==> src/rtl/updi_pkg.sv <==
// Shared definitions for the UPDI PHY arbiter slice.
// Holds the arbiter FSM state type and the number of clients sharing one PHY.
package updi_pkg;

  localparam int unsigned NumClients = 2;

  typedef enum logic [1:0] {
    StIdle,
    StOwned,
    StBrkWait,
    StFlush
  } arb_state_e;

endpackage

==> src/rtl/updi_activity_timer.sv <==
// Owner inactivity counter.
// Ports:
//   clk, rst  - clock and synchronous active-high reset
//   clr       - zero the count (new session or owner activity)
//   en        - count this cycle (only while a session is owned)
//   expired   - count has reached Limit-1
// The count saturates at all-ones instead of wrapping.
module updi_activity_timer #(
  parameter int unsigned Limit = 5000000
) (
  input  logic clk,
  input  logic rst,
  input  logic clr,
  input  logic en,
  output logic expired
);

  localparam int unsigned CntW = $clog2(Limit) + 1;

  logic [CntW-1:0] cnt_q, cnt_d;

  always_comb begin
    cnt_d = cnt_q;
    if (clr) begin
      cnt_d = '0;
    end else if (en && (cnt_q != '1)) begin
      cnt_d = cnt_q + 1'b1;
    end
  end

  always_ff @(posedge clk) begin
    if (rst) begin
      cnt_q <= '0;
    end else begin
      cnt_q <= cnt_d;
    end
  end

  assign expired = (cnt_q == CntW'(Limit - 1));

endmodule

==> src/rtl/updi_phy_arbiter.sv <==
// Two-client arbiter in front of a single UPDI PHY.
// Ports:
//   clk, rst            - clock and synchronous active-high reset
//   req, gnt, timeout   - per-client session request, registered grant, inactivity revoke pulse
//   cli_*               - client-side FIFO / double-break view, muxed to the current owner
//   uart_*, double_*    - PHY-side FIFO and double-break interface
// A session is granted round-robin, routed exclusively to its owner, and on release (or
// inactivity timeout) waits for any double break to finish and drains the PHY RX FIFO so the
// next owner starts clean.
module updi_phy_arbiter
  import updi_pkg::*;
#(
  parameter int unsigned IDLE_TIMEOUT_CLKS = 5000000
) (
  input  logic                      clk,
  input  logic                      rst,
  input  logic [NumClients-1:0]     req,
  output logic [NumClients-1:0]     gnt,
  output logic [NumClients-1:0]     timeout,
  input  logic [8*NumClients-1:0]   cli_tx_data,
  input  logic [NumClients-1:0]     cli_tx_wr_en,
  output logic [NumClients-1:0]     cli_tx_full,
  output logic [7:0]                cli_rx_data,
  input  logic [NumClients-1:0]     cli_rx_rd_en,
  output logic [NumClients-1:0]     cli_rx_empty,
  input  logic [NumClients-1:0]     cli_dbl_start,
  output logic [NumClients-1:0]     cli_dbl_busy,
  output logic [NumClients-1:0]     cli_dbl_done,
  output logic [7:0]                uart_tx_fifo_data_in,
  output logic                      uart_tx_fifo_wr_en,
  input  logic                      uart_tx_fifo_full,
  input  logic [7:0]                uart_rx_fifo_data_out,
  output logic                      uart_rx_fifo_rd_en,
  input  logic                      uart_rx_fifo_empty,
  output logic                      double_break_start,
  input  logic                      double_break_busy,
  input  logic                      double_break_done
);

  arb_state_e            state_q, state_d;
  logic                  owner_q, owner_d;
  logic                  last_q, last_d;     // client served most recently
  logic [NumClients-1:0] gnt_q, gnt_d;
  logic [NumClients-1:0] inelig_q, inelig_d; // timed out, waiting for req to drop
  logic [NumClients-1:0] elig;
  logic                  owned, owner_act, expired, fire, timer_clr;

  assign owned = (state_q == StOwned);
  assign elig  = req & ~inelig_q;
  assign gnt   = gnt_q;

  assign owner_act = owned && (cli_tx_wr_en[owner_q] || cli_rx_rd_en[owner_q] ||
                               cli_dbl_start[owner_q]);
  // A release in the same cycle wins over the timeout.
  assign fire = owned && expired && req[owner_q];

  updi_activity_timer #(
    .Limit (IDLE_TIMEOUT_CLKS)
  ) u_timer (
    .clk     (clk),
    .rst     (rst),
    .clr     (timer_clr),
    .en      (owned),
    .expired (expired)
  );

  // Data path: only the owner, and only while OWNED, sees the PHY.
  always_comb begin
    uart_tx_fifo_data_in = '0;
    uart_tx_fifo_wr_en   = 1'b0;
    uart_rx_fifo_rd_en   = 1'b0;
    double_break_start   = 1'b0;
    cli_tx_full          = '1;
    cli_rx_empty         = '1;
    cli_dbl_busy         = '0;
    cli_dbl_done         = '0;
    timeout              = '0;
    if (owned) begin
      uart_tx_fifo_data_in  = cli_tx_data[{owner_q, 3'b000} +: 8];
      uart_tx_fifo_wr_en    = cli_tx_wr_en[owner_q];
      uart_rx_fifo_rd_en    = cli_rx_rd_en[owner_q];
      double_break_start    = cli_dbl_start[owner_q];
      cli_tx_full[owner_q]  = uart_tx_fifo_full;
      cli_rx_empty[owner_q] = uart_rx_fifo_empty;
      cli_dbl_busy[owner_q] = double_break_busy;
      cli_dbl_done[owner_q] = double_break_done;
      if (fire) begin
        timeout[owner_q] = 1'b1;
      end
    end else if (state_q == StFlush) begin
      // Drain and discard stale RX bytes left by the previous owner.
      uart_rx_fifo_rd_en = !uart_rx_fifo_empty;
    end
  end

  assign cli_rx_data = uart_rx_fifo_data_out;

  always_comb begin
    state_d   = state_q;
    owner_d   = owner_q;
    last_d    = last_q;
    gnt_d     = gnt_q;
    inelig_d  = inelig_q & req;
    timer_clr = owner_act || double_break_busy;
    case (state_q)
      StIdle: begin
        if (|elig) begin
          owner_d          = (&elig) ? ~last_q : elig[1];
          state_d          = StOwned;
          gnt_d            = '0;
          gnt_d[owner_d]   = 1'b1;
          timer_clr        = 1'b1;
        end
      end
      StOwned: begin
        if (!req[owner_q] || fire) begin
          gnt_d   = '0;
          state_d = double_break_busy ? StBrkWait : StFlush;
          if (fire) begin
            inelig_d[owner_q] = 1'b1;
          end
        end
      end
      StBrkWait: begin
        if (!double_break_busy) begin
          state_d = StFlush;
        end
      end
      StFlush: begin
        if (uart_rx_fifo_empty) begin
          state_d = StIdle;
          last_d  = owner_q;
        end
      end
      default: state_d = StIdle;
    endcase
  end

  always_ff @(posedge clk) begin
    if (rst) begin
      state_q  <= StIdle;
      owner_q  <= 1'b0;
      last_q   <= 1'b1; // pretend client 1 went last so client 0 wins first
      gnt_q    <= '0;
      inelig_q <= '0;
    end else begin
      state_q  <= state_d;
      owner_q  <= owner_d;
      last_q   <= last_d;
      gnt_q    <= gnt_d;
      inelig_q <= inelig_d;
    end
  end

endmodule

==> config.mk <==
export PLATFORM = asap7
export DESIGN_NAME = updi_phy_arbiter
export DESIGN_NICKNAME = d
export VERILOG_FILES = /design/src/rtl/updi_pkg.sv /design/src/rtl/updi_activity_timer.sv /design/src/rtl/updi_phy_arbiter.sv
export SDC_FILE = /design/constraint.sdc
export NUM_CORES = 1
export LEC_CHECK = 0
export ABC_CLOCK_PERIOD_IN_PS = 330
export BUFFER_PORTS_ARGS = -buffer_cell BUFx2_ASAP7_75t_R
export CAP_MARGIN = 10
export CORE_ASPECT_RATIO = 1.4
export CORE_UTILIZATION = 55
export CORNER = BC
export CTS_BUF_LIST = BUFx2_ASAP7_75t_R BUFx4_ASAP7_75t_R BUFx8_ASAP7_75t_R
export CTS_CLUSTER_DIAMETER = 50
export CTS_CLUSTER_SIZE = 20
export DETAILED_ROUTE_END_ITERATION = 12
export GPL_TIMING_DRIVEN = 0
export PLACE_DENSITY = 0.91
export SLEW_MARGIN = 20
export SYNTH_ARGS = -nofsm -noshare
export SYNTH_HDL_FRONTEND = slang
export SYNTH_SLANG_ARGS = --single-unit
export TNS_END_PERCENT = 30
==> constraint.sdc <==
# times in ps, capacitances in fF
create_clock -name clk -period 330 [get_ports clk]
set_input_delay 49.5 -clock clk [delete_from_list [all_inputs] [get_ports clk]]
set_output_delay 49.5 -clock clk [all_outputs]
set_load 1 [all_outputs]
=== After elaboration in Yosys (flattened, before gate mapping) ===
Index checks and enable logic that the tools add are counted.

* Flip-flop bits (word level): 32
* Bits of input ports: 38
* Output and inout port bits: 31
* Word-level logic and storage cells: 90

* Add/sub/neg operators: 1
* $lt $le $gt $ge: 4
* Equal/unequal tests: 9
* Shift operators: 1
* Mux-type cells: 38
* Bitwise gates (word level): 10
* Reductions and logical operators: 21

{| class="wikitable"
|+ Operators with widths
! kind !! count
|-
| 2-bit two-way mux || 15
|-
| 24-bit by 1-bit adder with 24-bit output (second input constant) || 1
|-
| 24-bit by 23-bit equality test with 1-bit output (second input constant) || 1
|-
| 24-bit != test (second input constant) || 1
|-
| 1-bit two-way mux || 18
|-
| 16-bit by 5-bit indexed part select with 8-bit output || 1
|-
| 2-bit bitwise AND || 4
|-
| 8-bit two-way mux || 1
|-
| 2-bit one-hot mux with 4 select lines || 1
|-
| 1-bit logical AND || 6
|-
| 2-bit != test (second input constant) || 3
|-
| 2-bit OR || 3
|-
| 2-bit AND reduction || 3
|-
| 2-bit equality test (second input constant) || 2
|-
| 1-bit logical OR || 4
|-
| 1-bit by 2-bit < comparator with 1-bit output (second input constant) || 2
|-
| 2-bit inverter || 2
|-
| 2-bit one-hot mux with 2 select lines || 1
|-
| 4-bit AND reduction || 1
|-
| 2-bit OR reduction || 2
|-
| 3-bit AND reduction || 1
|-
| 1-bit demux with 1-bit select || 2
|-
| 2-bit by 1-bit equality test with 1-bit output (second input constant) || 1
|-
| 1-bit greater-or-equal comparator (second input constant) || 2
|-
| 5 further kinds || 6
|}

=== Logic depth before layout (Yosys ltp) ===
Gate-level depths: netlist of run 1.

* Word-level depth: 10
* Depth in mapped cells: 7
* Gate-level depth less buffers: 5

=== By module ===
Synthesis of run 1 repeated with hierarchy kept, for this count alone.

* Cells, all modules: 262
* Area, all modules: 31.478 um2

{| class="wikitable"
|+ By module, submodules not included
! module !! instances !! cells an instance !! area each (um2) !! sequential area each (um2)
|-
| updi_activity_timer || 1 || 141 || 18.867 || 6.998
|-
| updi_phy_arbiter || 1 || 121 || 12.612 || 2.333
|}

=== Worst setup path after synthesis of run 1 ===
Ideal clock, no wire load.

* Path type: reg2reg
* Start point: register u_timer.cnt_q[2]
* End point: register u_timer.cnt_q[18]
* Arrival: 215.7 ps
* Data required time: 319.8 ps
* Setup slack: 104.1 ps
* Stages on the path, launching flop included: 8
* Buffers on the path: 2
* Cells stage by stage: DFFHQNx1 OR5x1 BUFx6f OR3x1 OR4x1 BUFx6f OR4x1 OA211x2

* Longest elaborated chain between the ends: 2

{| class="wikitable"
|+ Ends and longest elaborated chain
! what !! line !! text
|-
| from (decl) || updi_activity_timer.sv:20 || <nowiki>logic [CntW-1:0] cnt_q, cnt_d;</nowiki>
|-
| from (signal assigned) || updi_activity_timer.sv:35 || <nowiki>cnt_q <= cnt_d;</nowiki>
|-
| parallel branches: the longest is 2 deep, another holds 24-bit by 1-bit adder with 24-bit output || - ||
|}

Several ways; the timed one is not identified.
A chain may end at the register's enable or synchronous reset.

=== Worst setup path in the final report of run 1 ===
* Start point: register u_timer.cnt_q[6]
* End point: output port timeout[0]

* Longest elaborated chain between the ends: 5

{| class="wikitable"
|+ Ends and longest elaborated chain
! what !! line !! text
|-
| 24-bit by 23-bit equality test with 1-bit output || updi_activity_timer.sv:39 || <nowiki>assign expired = (cnt_q == CntW'(Limit - 1));</nowiki>
|-
| 1-bit logical AND (2 in series) || updi_phy_arbiter.sv:55 || <nowiki>assign fire = owned && expired && req[owner_q];</nowiki>
|-
| 2-bit two-way mux || updi_phy_arbiter.sv:87 || <nowiki>if (fire) begin</nowiki>
|-
| 2-bit two-way mux || updi_phy_arbiter.sv:78 || <nowiki>if (owned) begin</nowiki>
|-
| to (decl) || updi_phy_arbiter.sv:19 || <nowiki>output logic [NumClients-1:0] timeout,</nowiki>
|}

No other way between the ends.

==> impl_metrics.yaml, run 1 <==
outcome:
  status: "finished, final reports clean"
cts:
  cts.repair.resized: 0
  root_buffer: "BUFx2"
  cts_setup_buffers: 0
  cts_buffers: 5
  numClockSinks: 32
  htree_num_levels: 2
  clkTransAtPathRegs_ps: 25
  cts_tree: "done"
  cts_hold_buf: 0
  clock_latency_ps: 39
  cts_buffer_depth: 2
setup_path:
  critical_path_buf_inv_count: 1
  startpoint_type: "register"
  critical_path_class: "register to primary output"
  path_cells: "AND4x1 -> AND5x1 -> AND2x2 -> AND5x1 -> BUFx2"
  cp-end-kind: "primary output"
  reg2reg_from: "u_timer.cnt_q[0]"
  crit_top_cell: "AND5x1"
  required_ps: 281
  cpMaxStageDelayCell: "DFFHQNx1"
  startpoint: "u_timer.cnt_q[6]"
  arrival_ps: 214
  slowest_delay_ps: 57
  critical_path.top_delay_family: "simple AND/OR/NAND/NOR gates"
  critical_path.max_fanout: 6
hold_path:
  hp-start: "rst"
  hold_path.class: "input pin to register"
timing:
  worstMarginPinSlew_ps: 48.1
  fin_skew_ps: 4.54
  fin_crit_sh_pct: 79.9
  rsz0062_at_grt: "false"
  hold_viol_final: 0
  fmax_mhz: 3790
  drv_slew: 0
  timing.final.crit_period_ps: 264
  slew_headroom_pct: 85.0
  setup_violations: 0
  final.setup.tns_ps: 0
logic_synthesis:
  ys_ff_latch: 32
  synth_area_per_cell_um2: 0.116
  yosys.area.top_type_share_pct: 30.2
  synth_xor_area_share_pct: 0.520
  syn_nets: 304
  yosys.area_share.adder_pct: 0
  synth-async-reset-ratio_pct: 0
  yosys-top-cells-area: "DFFHQNx1 30%, AND2x2 9.1%, AO21x1 5.4%, OAI21x1 5.3%, NAND2x1 4.8%"
  synthCells: 266
  synthSimpleGateAreaFrac_pct: 37.9
  synth_compound_area_share_pct: 22.3
  synthTopCellsByCount: "32 x AND2x2, 32 x DFFHQNx1, 25 x INVx1"
  syn-cell-area_um2: 30.9
  yosysUniqueCellTypes: 27
  synth_comb_area_leader: "simple AND/OR/NAND/NOR gates"
  ys.flop_type: "DFFHQNx1"
  synth_largest_area_cell: "DFFHQNx1"
  yosysWarnings: 1
  yosysSeqAreaShare_pct: 30.2
detailed_routing:
  ant_nets: 0
  drtIter0Drc: 66
  firstDrtPassIters: 4
  vias_per_cell: 6.70
  wl_um: 653
  drc_errors: 0
  routedWlPerCell_um: 1.64
  via_count: 2660
placement:
  gp_congestion: 0.527
  place_area_um2: 37.1
  hpwl_um: 523
  dp.cells: 390
  port-buffer-count: 60
grt:
  grt_pass1_vias: 2505
  grt_pass1_wl_um: 1080
  globalRouteTotalUtil_pct: 9.04
  gr-total-overflow: 0
  grt_max_degree: 11
power:
  power.density_nw_per_um2: 8950
  intPower_uw: 230
  seq_power_share_pct: 45.6
  p_clk_share_pct: 22.3
  p_sw_uw: 107
  irDropWorstVdd_uv: 2180
  p_sw_share_pct: 31.8
  p_comb_share_pct: 32.1
  p_leak_uw: 0.0237
die:
  coreArea_um2: 54.1
  rows: 32
  ios: 69
  start_util_pct: 57.0
  die_x_um: 8.33
  dieArea_um2: 90.5
  fp.dieH_um: 10.9
finish:
  area_growth_pct: 21.9
  stdcell_area_um2: 37.6
  drive_above_1_share_pct: 45.9
  nets: 371
  diodes: 0
  final_cells: 397
job:
  max_cap_violations: 0
## per-layer routing
layer | GRT usage [%] | routed length, µm
M2 | 18.1 | 208
M3 | 19.3 | 333
M4 | 2.89 | 78
M5 | 3.58 | 33
M6 | 0 | 0
M7 | 0 | 0
## cell type report
type / count / area, µm²
well taps: 64 / 1.87
flip-flops and latches: 32 / 9.33
plain buffers: 21 / 1.69
fillers: 302 / 16.5
multi-input cells: 188 / 18.7
inverters: 25 / 1.09
repair buffers: 60 / 4.37
clock buffers: 5 / 0.365
clock inverters: 2 / 0.146
## flip-flops by register name, indices dropped and copies added (netlist names)
| signal | flops |
|---|---|
| owner_q | 1 |
| gnt | 2 |
| inelig_q | 2 |
| u_timer.cnt_q | 24 |
| last_q | 1 |
| state_q | 2 |
## power groups by stage
| stage | Combinational (µW) | Sequential (µW) | Clock [µW] |
|---|---|---|---|
| after floorplan | 78.4 | 159 | 0 |
| after global placement | 107 | 160 | 0 |
| after detailed placement | 108 | 160 | 0 |
| after CTS | 108 | 154 | 75.9 |
| after global routing | 113 | 154 | 79.9 |
| final | 108 | 154 | 75.0 |
## through the flow
step	hold WS, ps	total power [µW]	utilization, %	worst slack [ps]
2_1_floorplan	40.0	238	-	104
3_3_place_gp	41.7	267	68.6	97.3
3_5_place_dp	42.9	268	68.6	95.9
4_1_cts	21.4	338	69.5	65.5
5_1_grt	21.7	347	69.5	57.5
6_report	21.9	337	69.5	66.3
## final timing paths
path / end / cells past startpoint / slack (ps)
worst min-delay path: inelig_q[1] / 2 / 22
worst max register to register: u_timer.cnt_q[18] / 7 / 100
worst min register to register: u_timer.cnt_q[23] / 1 / 44
worst max-delay path: timeout[0] / 5 / 66
## logic make-up after synthesis
logic type / count (synthesis)
AND/OR/NAND/NOR: 124
AO/OA/AOI/OAI: 63
buffers and inverters: 46
XOR/XNOR: 1
flip-flops: 32
## cell usage in the layout, fill, tap and decap left out, drive strengths merged, types with 3 or more instances in the layout
| master | synthesis | layout |
|---|---|---|
| BUF | 21 | 86 |
| AND2 | 32 | 32 |
| DFFHQN | 32 | 32 |
| INV | 25 | 27 |
| OR3 | 20 | 20 |
| AO21 | 19 | 19 |
| NAND2 | 17 | 17 |
| OAI21 | 14 | 14 |
| OR4 | 13 | 13 |
| OA211 | 12 | 12 |
| AND3 | 11 | 11 |
| OR2 | 9 | 9 |
| OA21 | 8 | 8 |
| OR5 | 6 | 6 |
| NOR2 | 5 | 5 |
| AND4 | 4 | 4 |
| NOR3 | 4 | 4 |
| AOI21 | 4 | 4 |
| AND5 | 3 | 3 |
Power figures use the tool's default switching activity.
==> run 2, diff against run 1 <==
--- a/config.mk
+++ b/config.mk
@@ -5,18 +5,18 @@
 export SDC_FILE = /design/constraint.sdc
 export NUM_CORES = 1
 export LEC_CHECK = 0
-export ABC_CLOCK_PERIOD_IN_PS = 330
+export ABC_CLOCK_PERIOD_IN_PS = 230
 export BUFFER_PORTS_ARGS = -buffer_cell BUFx2_ASAP7_75t_R
 export CAP_MARGIN = 10
 export CORE_ASPECT_RATIO = 1.4
-export CORE_UTILIZATION = 55
+export CORE_UTILIZATION = 49
 export CORNER = BC
 export CTS_BUF_LIST = BUFx2_ASAP7_75t_R BUFx4_ASAP7_75t_R BUFx8_ASAP7_75t_R
 export CTS_CLUSTER_DIAMETER = 50
 export CTS_CLUSTER_SIZE = 20
 export DETAILED_ROUTE_END_ITERATION = 12
 export GPL_TIMING_DRIVEN = 0
-export PLACE_DENSITY = 0.91
+export PLACE_DENSITY = 0.86
 export SLEW_MARGIN = 20
 export SYNTH_ARGS = -nofsm -noshare
 export SYNTH_HDL_FRONTEND = slang
==> constraint.sdc (replaced) <==
# times in ps, capacitances in fF
create_clock -name clk -period 230 [get_ports clk]
set_input_delay 34.5 -clock clk [delete_from_list [all_inputs] [get_ports clk]]
set_output_delay 34.5 -clock clk [all_outputs]
set_load 1 [all_outputs]
==> run 2 against run 1 <==
The run now ends with negative setup slack unresolved. Hold slack got worse by 14 ps. Critical endpoint is now timeout[1]. First-iteration DRC count decreased by 4.5%. Via count increased by 0.64%. Setup slack got worse by 68 ps. Largest cell class unchanged. Combinational power increased by 53%. Routed wire length increased by 7.5%. Sequential cell count unchanged. Total power increased by 48%. Sequential power increased by 42%.
==> impl_metrics.yaml, run 2 (same netlist as run 1, synthesis figures left out) <==
die:
  start_util_pct: 50.6
  ios: 69
  rows: 34
  dieArea_um2: 99.2
  die_x_um: 8.71
  coreArea_um2: 61.0
  fp.dieH_um: 11.4
timing:
  timing.final.crit_period_ps: 232
  setup_slack_ps: -1.72
  fin_skew_ps: 3.93
  worstMarginPinSlew_ps: 46.2
  setup_violations: 1
  hold_viol_final: 0
  final.setup.tns_ps: -1.72
  fmax_mhz: 4320
  fin_crit_sh_pct: 101
  slew_headroom_pct: 85.6
  rsz0062_at_grt: "true"
  drv_slew: 0
  hold_ws_ps: 7.83
detailed_routing:
  firstDrtPassIters: 2
  drtIter0Drc: 63
  routedWlPerCell_um: 1.68
  via_count: 2677
  ant_nets: 0
  wl_um: 702
  vias_per_cell: 6.42
  drc_errors: 0
cts:
  cts_buffer_depth: 2
  clkTransAtPathRegs_ps: 24
  clock_latency_ps: 39
  cts_hold_buf: 0
  cts_buffers: 5
  numClockSinks: 32
  cts_tree: "done"
  htree_num_levels: 2
  root_buffer: "BUFx2"
setup_path:
  startpoint_type: "register"
  arrival_ps: 197
  slowest_delay_ps: 41
  cpMaxStageDelayCell: "DFFHQNx1"
  r2r_cells: 7
  path_cells: "OR5x1 -> BUFx6f -> NOR2x2 -> NAND2x1 -> OR4x1 -> INVx1 -> BUFx3"
  reg2reg_from: "u_timer.cnt_q[0]"
  ff2ff_setup_slack_ps: 6
  required_ps: 196
  critical_path_buf_inv_count: 3
  crit_cells: 7
  critical_path.top_delay_family: "simple AND/OR/NAND/NOR gates"
  cp-end-kind: "primary output"
  r2r-end: "u_timer.cnt_q[13]"
  critical_path.max_fanout: 4
  critical_path_class: "register to primary output"
job:
  max_cap_violations: 0
grt:
  grt_pass1_vias: 2605
  use_m4_pct: 2.23
  grt.busiest_layer: "M3"
  gr-total-overflow: 0
  use_m2_pct: 15.6
  grt_pass1_wl_um: 1110
  grt_max_degree: 11
  globalRouteTotalUtil_pct: 8.80
  use_m3_pct: 20.3
placement:
  port-buffer-count: 60
  hpwl_um: 535
  gp_congestion: 0.556
  dp_slack_ps: -5.16
  place_area_um2: 37.2
outcome:
  status: "finished with violations"
  violations: "negative setup slack"
power:
  seq_power_share_pct: 44.0
  power.density_nw_per_um2: 12600
  p_comb_share_pct: 33.1
  power_uw: 498
  p_leak_uw: 0.0267
  irDropWorstVdd_uv: 2540
  intPower_uw: 340
  p_sw_uw: 158
  p_clk_share_pct: 22.9
  p_sw_share_pct: 31.7
finish:
  stdcell_area_um2: 39.6
  drive_above_1_share_pct: 50.1
  nets: 386
  max_flop_register: "u_timer.cnt_q"
  final_common_cell: "BUFx2"
  layout_common_cells: "80 x BUFx2, 30 x AND2x2, 29 x DFFHQNx1, 25 x INVx1, 19 x BUFx3"
  diodes: 0
  area_growth_pct: 28.4
  nFillCells: 335
  largest_reg_flops: 24
hold_path:
  hp-start: "rst"
  hold_path.class: "input pin to register"
  worst_hold_path.endpoint: "inelig_q[1]"
  hold-path-cell-count: 2
==> run 2: timing repair <==
item	4_1_cts	5_1_grt
resized for setup	9	4
pin swaps	6	4
setup buffers	14	1
endpoints found under the setup margin	13	6
cloned	0	0
==> run 2: stage by stage <==
| stage | cells | util, % |
|---|---|---|
| after floorplan | 266 | - |
| after global placement | 394 | 61.0 |
| after detailed placement | 394 | 61.0 |
| after CTS | 416 | 64.6 |
| after global routing | 417 | 65.0 |
| final | 417 | 65.0 |
==> run 2: worst reg2reg max path: stages, from the launching register on <==
cell and delay (ps):
DFFHQNx1 41, OR5x1 37, BUFx6f 16, BUFx3 14, OR2x2 22, OR4x1 38
OR5x1 38, AOI21x1 10
==> run 2: power groups by stage <==
stage	combinational [µW]	clock [µW]	sequential, µW
after floorplan	112	0	229
after global placement	154	0	229
after detailed placement	156	0	229
after CTS	162	115	219
after global routing	172	121	220
final	165	114	219
==> run 2: per-layer routing <==
layer	vias up	wire, µm
M7	-	0
M2	1377	228
M3	167	372
M4	38	62
M1	1095	-
M5	0	38
M6	0	0
==> run 2: final cells by class <==
cell class | instances | area [µm²] | area share (%)
Inverter | 25 | 1.09 | 2.76
Sequential cell | 32 | 9.37 | 23.7
Buffer | 21 | 1.78 | 4.49
Multi-Input combinational cell | 188 | 19.1 | 48.2
Clock buffer | 6 | 0.437 | 1.10
Tap cell | 68 | 1.98 | 5.00
Clock inverter | 2 | 0.131 | 0.331
Timing Repair Buffer | 75 | 5.72 | 14.4
==> run 2: worst max path at each step <==
stage / endpoint / slack (ps) / from
2_1_floorplan: u_timer.cnt_q[18] / 4 / u_timer.cnt_q[2]
3_3_place_gp: u_timer.cnt_q[18] / -3 / u_timer.cnt_q[0]
3_5_place_dp: u_timer.cnt_q[18] / -5 / u_timer.cnt_q[0]
4_1_cts: timeout[1] / -3 / u_timer.cnt_q[0]
5_1_grt: timeout[1] / -8 / u_timer.cnt_q[0]
6_report: timeout[1] / -2 / u_timer.cnt_q[0]
==> run 3, diff against run 2 <==
--- a/config.mk
+++ b/config.mk
@@ -5,18 +5,19 @@
 export SDC_FILE = /design/constraint.sdc
 export NUM_CORES = 1
 export LEC_CHECK = 0
+export ABC_AREA = 1
 export ABC_CLOCK_PERIOD_IN_PS = 230
 export BUFFER_PORTS_ARGS = -buffer_cell BUFx2_ASAP7_75t_R
 export CAP_MARGIN = 10
 export CORE_ASPECT_RATIO = 1.4
-export CORE_UTILIZATION = 49
+export CORE_UTILIZATION = 51
 export CORNER = BC
 export CTS_BUF_LIST = BUFx2_ASAP7_75t_R BUFx4_ASAP7_75t_R BUFx8_ASAP7_75t_R
 export CTS_CLUSTER_DIAMETER = 50
 export CTS_CLUSTER_SIZE = 20
 export DETAILED_ROUTE_END_ITERATION = 12
 export GPL_TIMING_DRIVEN = 0
-export PLACE_DENSITY = 0.86
+export PLACE_DENSITY = 0.87
 export SLEW_MARGIN = 20
 export SYNTH_ARGS = -nofsm -noshare
 export SYNTH_HDL_FRONTEND = slang
==> run 3 against run 2 <==
The run now ends clean. Via count is 10% higher. Die area is 11% higher. First-iteration DRC count fell by 17%. Clock power grew 31%. Sequential cell count did not move. Critical path depth up 1. Setup slack better by 5.1 ps. Critical path type unchanged.
==> impl_metrics.yaml, run 3 <==
timing:
  worstMarginPinSlew_ps: 40.4
  hold_viol_final: 0
  final.setup.tns_ps: 0
  slew_headroom_pct: 87.4
  timing.final.crit_period_ps: 227
  setup_slack_ps: 3.37
  fmax_mhz: 4410
  rsz0062_at_grt: "true"
  fin_crit_sh_pct: 98.5
  hold_ws_ps: 7.97
  setup_violations: 0
  fin_skew_ps: 3.82
  drv_slew: 0
logic_synthesis:
  synthTopCellsByCount: "55 x NAND2x1, 47 x INVx1, 39 x NOR2x1"
  ys.flop_type: "DFFHQNx1"
  ys_ff_latch: 32
  synth_largest_area_cell: "DFFHQNx1"
  syn_nets: 366
  synth_most_common_cell: "NAND2x1"
  synthCells: 328
  yosysUniqueCellTypes: 29
  yosys-top-cells-area: "DFFHQNx1 26%, NAND2x1 13%, NOR2x1 9.3%, AOI21x1 8.6%, OAI21x1 6.4%"
  synth-async-reset-ratio_pct: 0
  syn-cell-area_um2: 36.5
  yosys.area.top_type_share_pct: 25.6
  yosysWarnings: 1
  synth_area_per_cell_um2: 0.111
  yosysSeqAreaShare_pct: 25.6
hold_path:
  hold_path.class: "input pin to register"
power:
  p_sw_share_pct: 38.5
  seq_power_share_pct: 31.3
  power.density_nw_per_um2: 15900
  irDropWorstVdd_uv: 3520
  power_uw: 742
  intPower_uw: 456
  p_sw_uw: 285
  p_comb_share_pct: 48.7
  p_clk_share_pct: 20.0
  p_leak_uw: 0.0306
cts:
  cts_buffers: 5
  cts_hold_buf: 0
  cts_tree: "done"
  numClockSinks: 32
  cts_buffer_depth: 2
  htree_num_levels: 2
  clock_latency_ps: 39
  root_buffer: "BUFx2"
  clkTransAtPathRegs_ps: 25
job:
  max_cap_violations: 0
detailed_routing:
  routedWlPerCell_um: 1.61
  drtIter0Drc: 52
  drc_errors: 0
  via_count: 2948
  vias_per_cell: 5.99
  ant_nets: 0
  firstDrtPassIters: 4
  wl_um: 793
grt:
  grt_max_degree: 11
  grt_pass1_wl_um: 1260
  use_m3_pct: 19.4
  use_m2_pct: 17.4
  grt.busiest_layer: "M3"
  gr-total-overflow: 0
  globalRouteTotalUtil_pct: 8.58
  grt_pass1_vias: 2909
  use_m4_pct: 2.26
die:
  start_util_pct: 53.1
  die_x_um: 9.15
  dieArea_um2: 110
  ios: 69
  rows: 36
  fp.dieH_um: 12.0
  coreArea_um2: 68.8
outcome:
  status: "finished, final reports clean"
finish:
  max_flop_register: "u_timer.cnt_q"
  drive_above_1_share_pct: 38.3
  largest_reg_flops: 24
  final_common_cell: "BUFx2"
  area_growth_pct: 28.2
  nets: 457
  fin_util_pct: 68.0
  layout_common_cells: "72 x BUFx2, 51 x NAND2x1, 45 x INVx1, 37 x NOR2x1"
  diodes: 0
placement:
  hpwl_um: 604
  gp_congestion: 0.574
  port-buffer-count: 59
  dp_slack_ps: -1.31
setup_path:
  required_ps: 196
  critical_path_class: "register to primary output"
  startpoint_type: "register"
  cp-end-kind: "primary output"
  arrival_ps: 192
  critical_path.max_fanout: 4
## run 3: changes by cell type after synthesis, moves of 12 or more
cell | before | now
NOR2x1 | 5 | 39
NAND2x1 | 17 | 55
OR3x1 | 17 | 1
INVx1 | 25 | 47
AO21x1 | 19 | 5
AOI21x1 | 4 | 27
OA211x2 | 12 | 0
AND2x2 | 32 | 14
## run 3: power by group through the flow
stage / combinational (µW) / sequential (µW) / clock, µW
floorplan: 231 / 241 / 0
global placement: 297 / 241 / 0
detailed placement: 300 / 242 / 0
CTS: 343 / 232 / 149
global route: 375 / 233 / 156
finish: 361 / 232 / 149
## run 3: cells by family after synthesis
logic type      after synthesis  synth area share [%]
simple gates                156                  40.8
flops                        32                  25.6
xor+xnor                      4                  1.76
buf+inv                      69                  10.3
compound gates               67                  21.5
## run 3: worst max-delay path, cell delays in order (launching register included)
cell      delay, ps
DFFHQNx1         39
BUFx3            17
INVx3            10
NOR2x2           10
AND2x2           16
NAND2x1          11
NOR3x1           16
AND2x2           20
BUFx3            13
## run 3: per-stage QoR
step,instance area (µm²),cells
after global routing,46.8,492
after floorplan,36.5,328
after detailed placement,42.9,459
final,46.8,492
after CTS,45.5,480
after global placement,42.9,459
## run 3: worst paths after layout
check / from / end / slack, ps / cells after the start
worst min register to register: u_timer.cnt_q[19] / u_timer.cnt_q[19] / 37 / 1
worst max-delay path: state_q[1] / timeout[1] / 3 / 8
worst min-delay path: rst / gnt[1] / 8 / 2
worst max register to register: u_timer.cnt_q[1] / u_timer.cnt_q[5] / 8 / 11
## run 3: area by class of cell
type	instances	area [µm²]
repair buffers	84	6.68
multi-input cells	227	23.8
clock inverters	1	0.0729
plain buffers	18	1.65
well taps	72	2.10
inverters	51	2.41
clock buffers	7	0.714
fillers	352	22.0
flip-flops and latches	32	9.39
## run 3: timing repair
action / in CTS / in global routing
gates resized for setup: 18 / 9
setup buffers: 13 / 10
cloned: 0 / 2
setup endpoints to repair: 16 / 29
pin swaps: 9 / 9
## run 3: layer usage
| layer | wire length, µm | up-vias | part of all wire [%] |
|---|---|---|---|
| M1 | - | 1217 | - |
| M6 | 0 | 0 | 0 |
| M5 | 22 | 0 | 2.8 |
| M2 | 272 | 1519 | 34 |
| M3 | 427 | 183 | 54 |
| M4 | 70 | 29 | 8.8 |
| M7 | 0 | - | 0 |
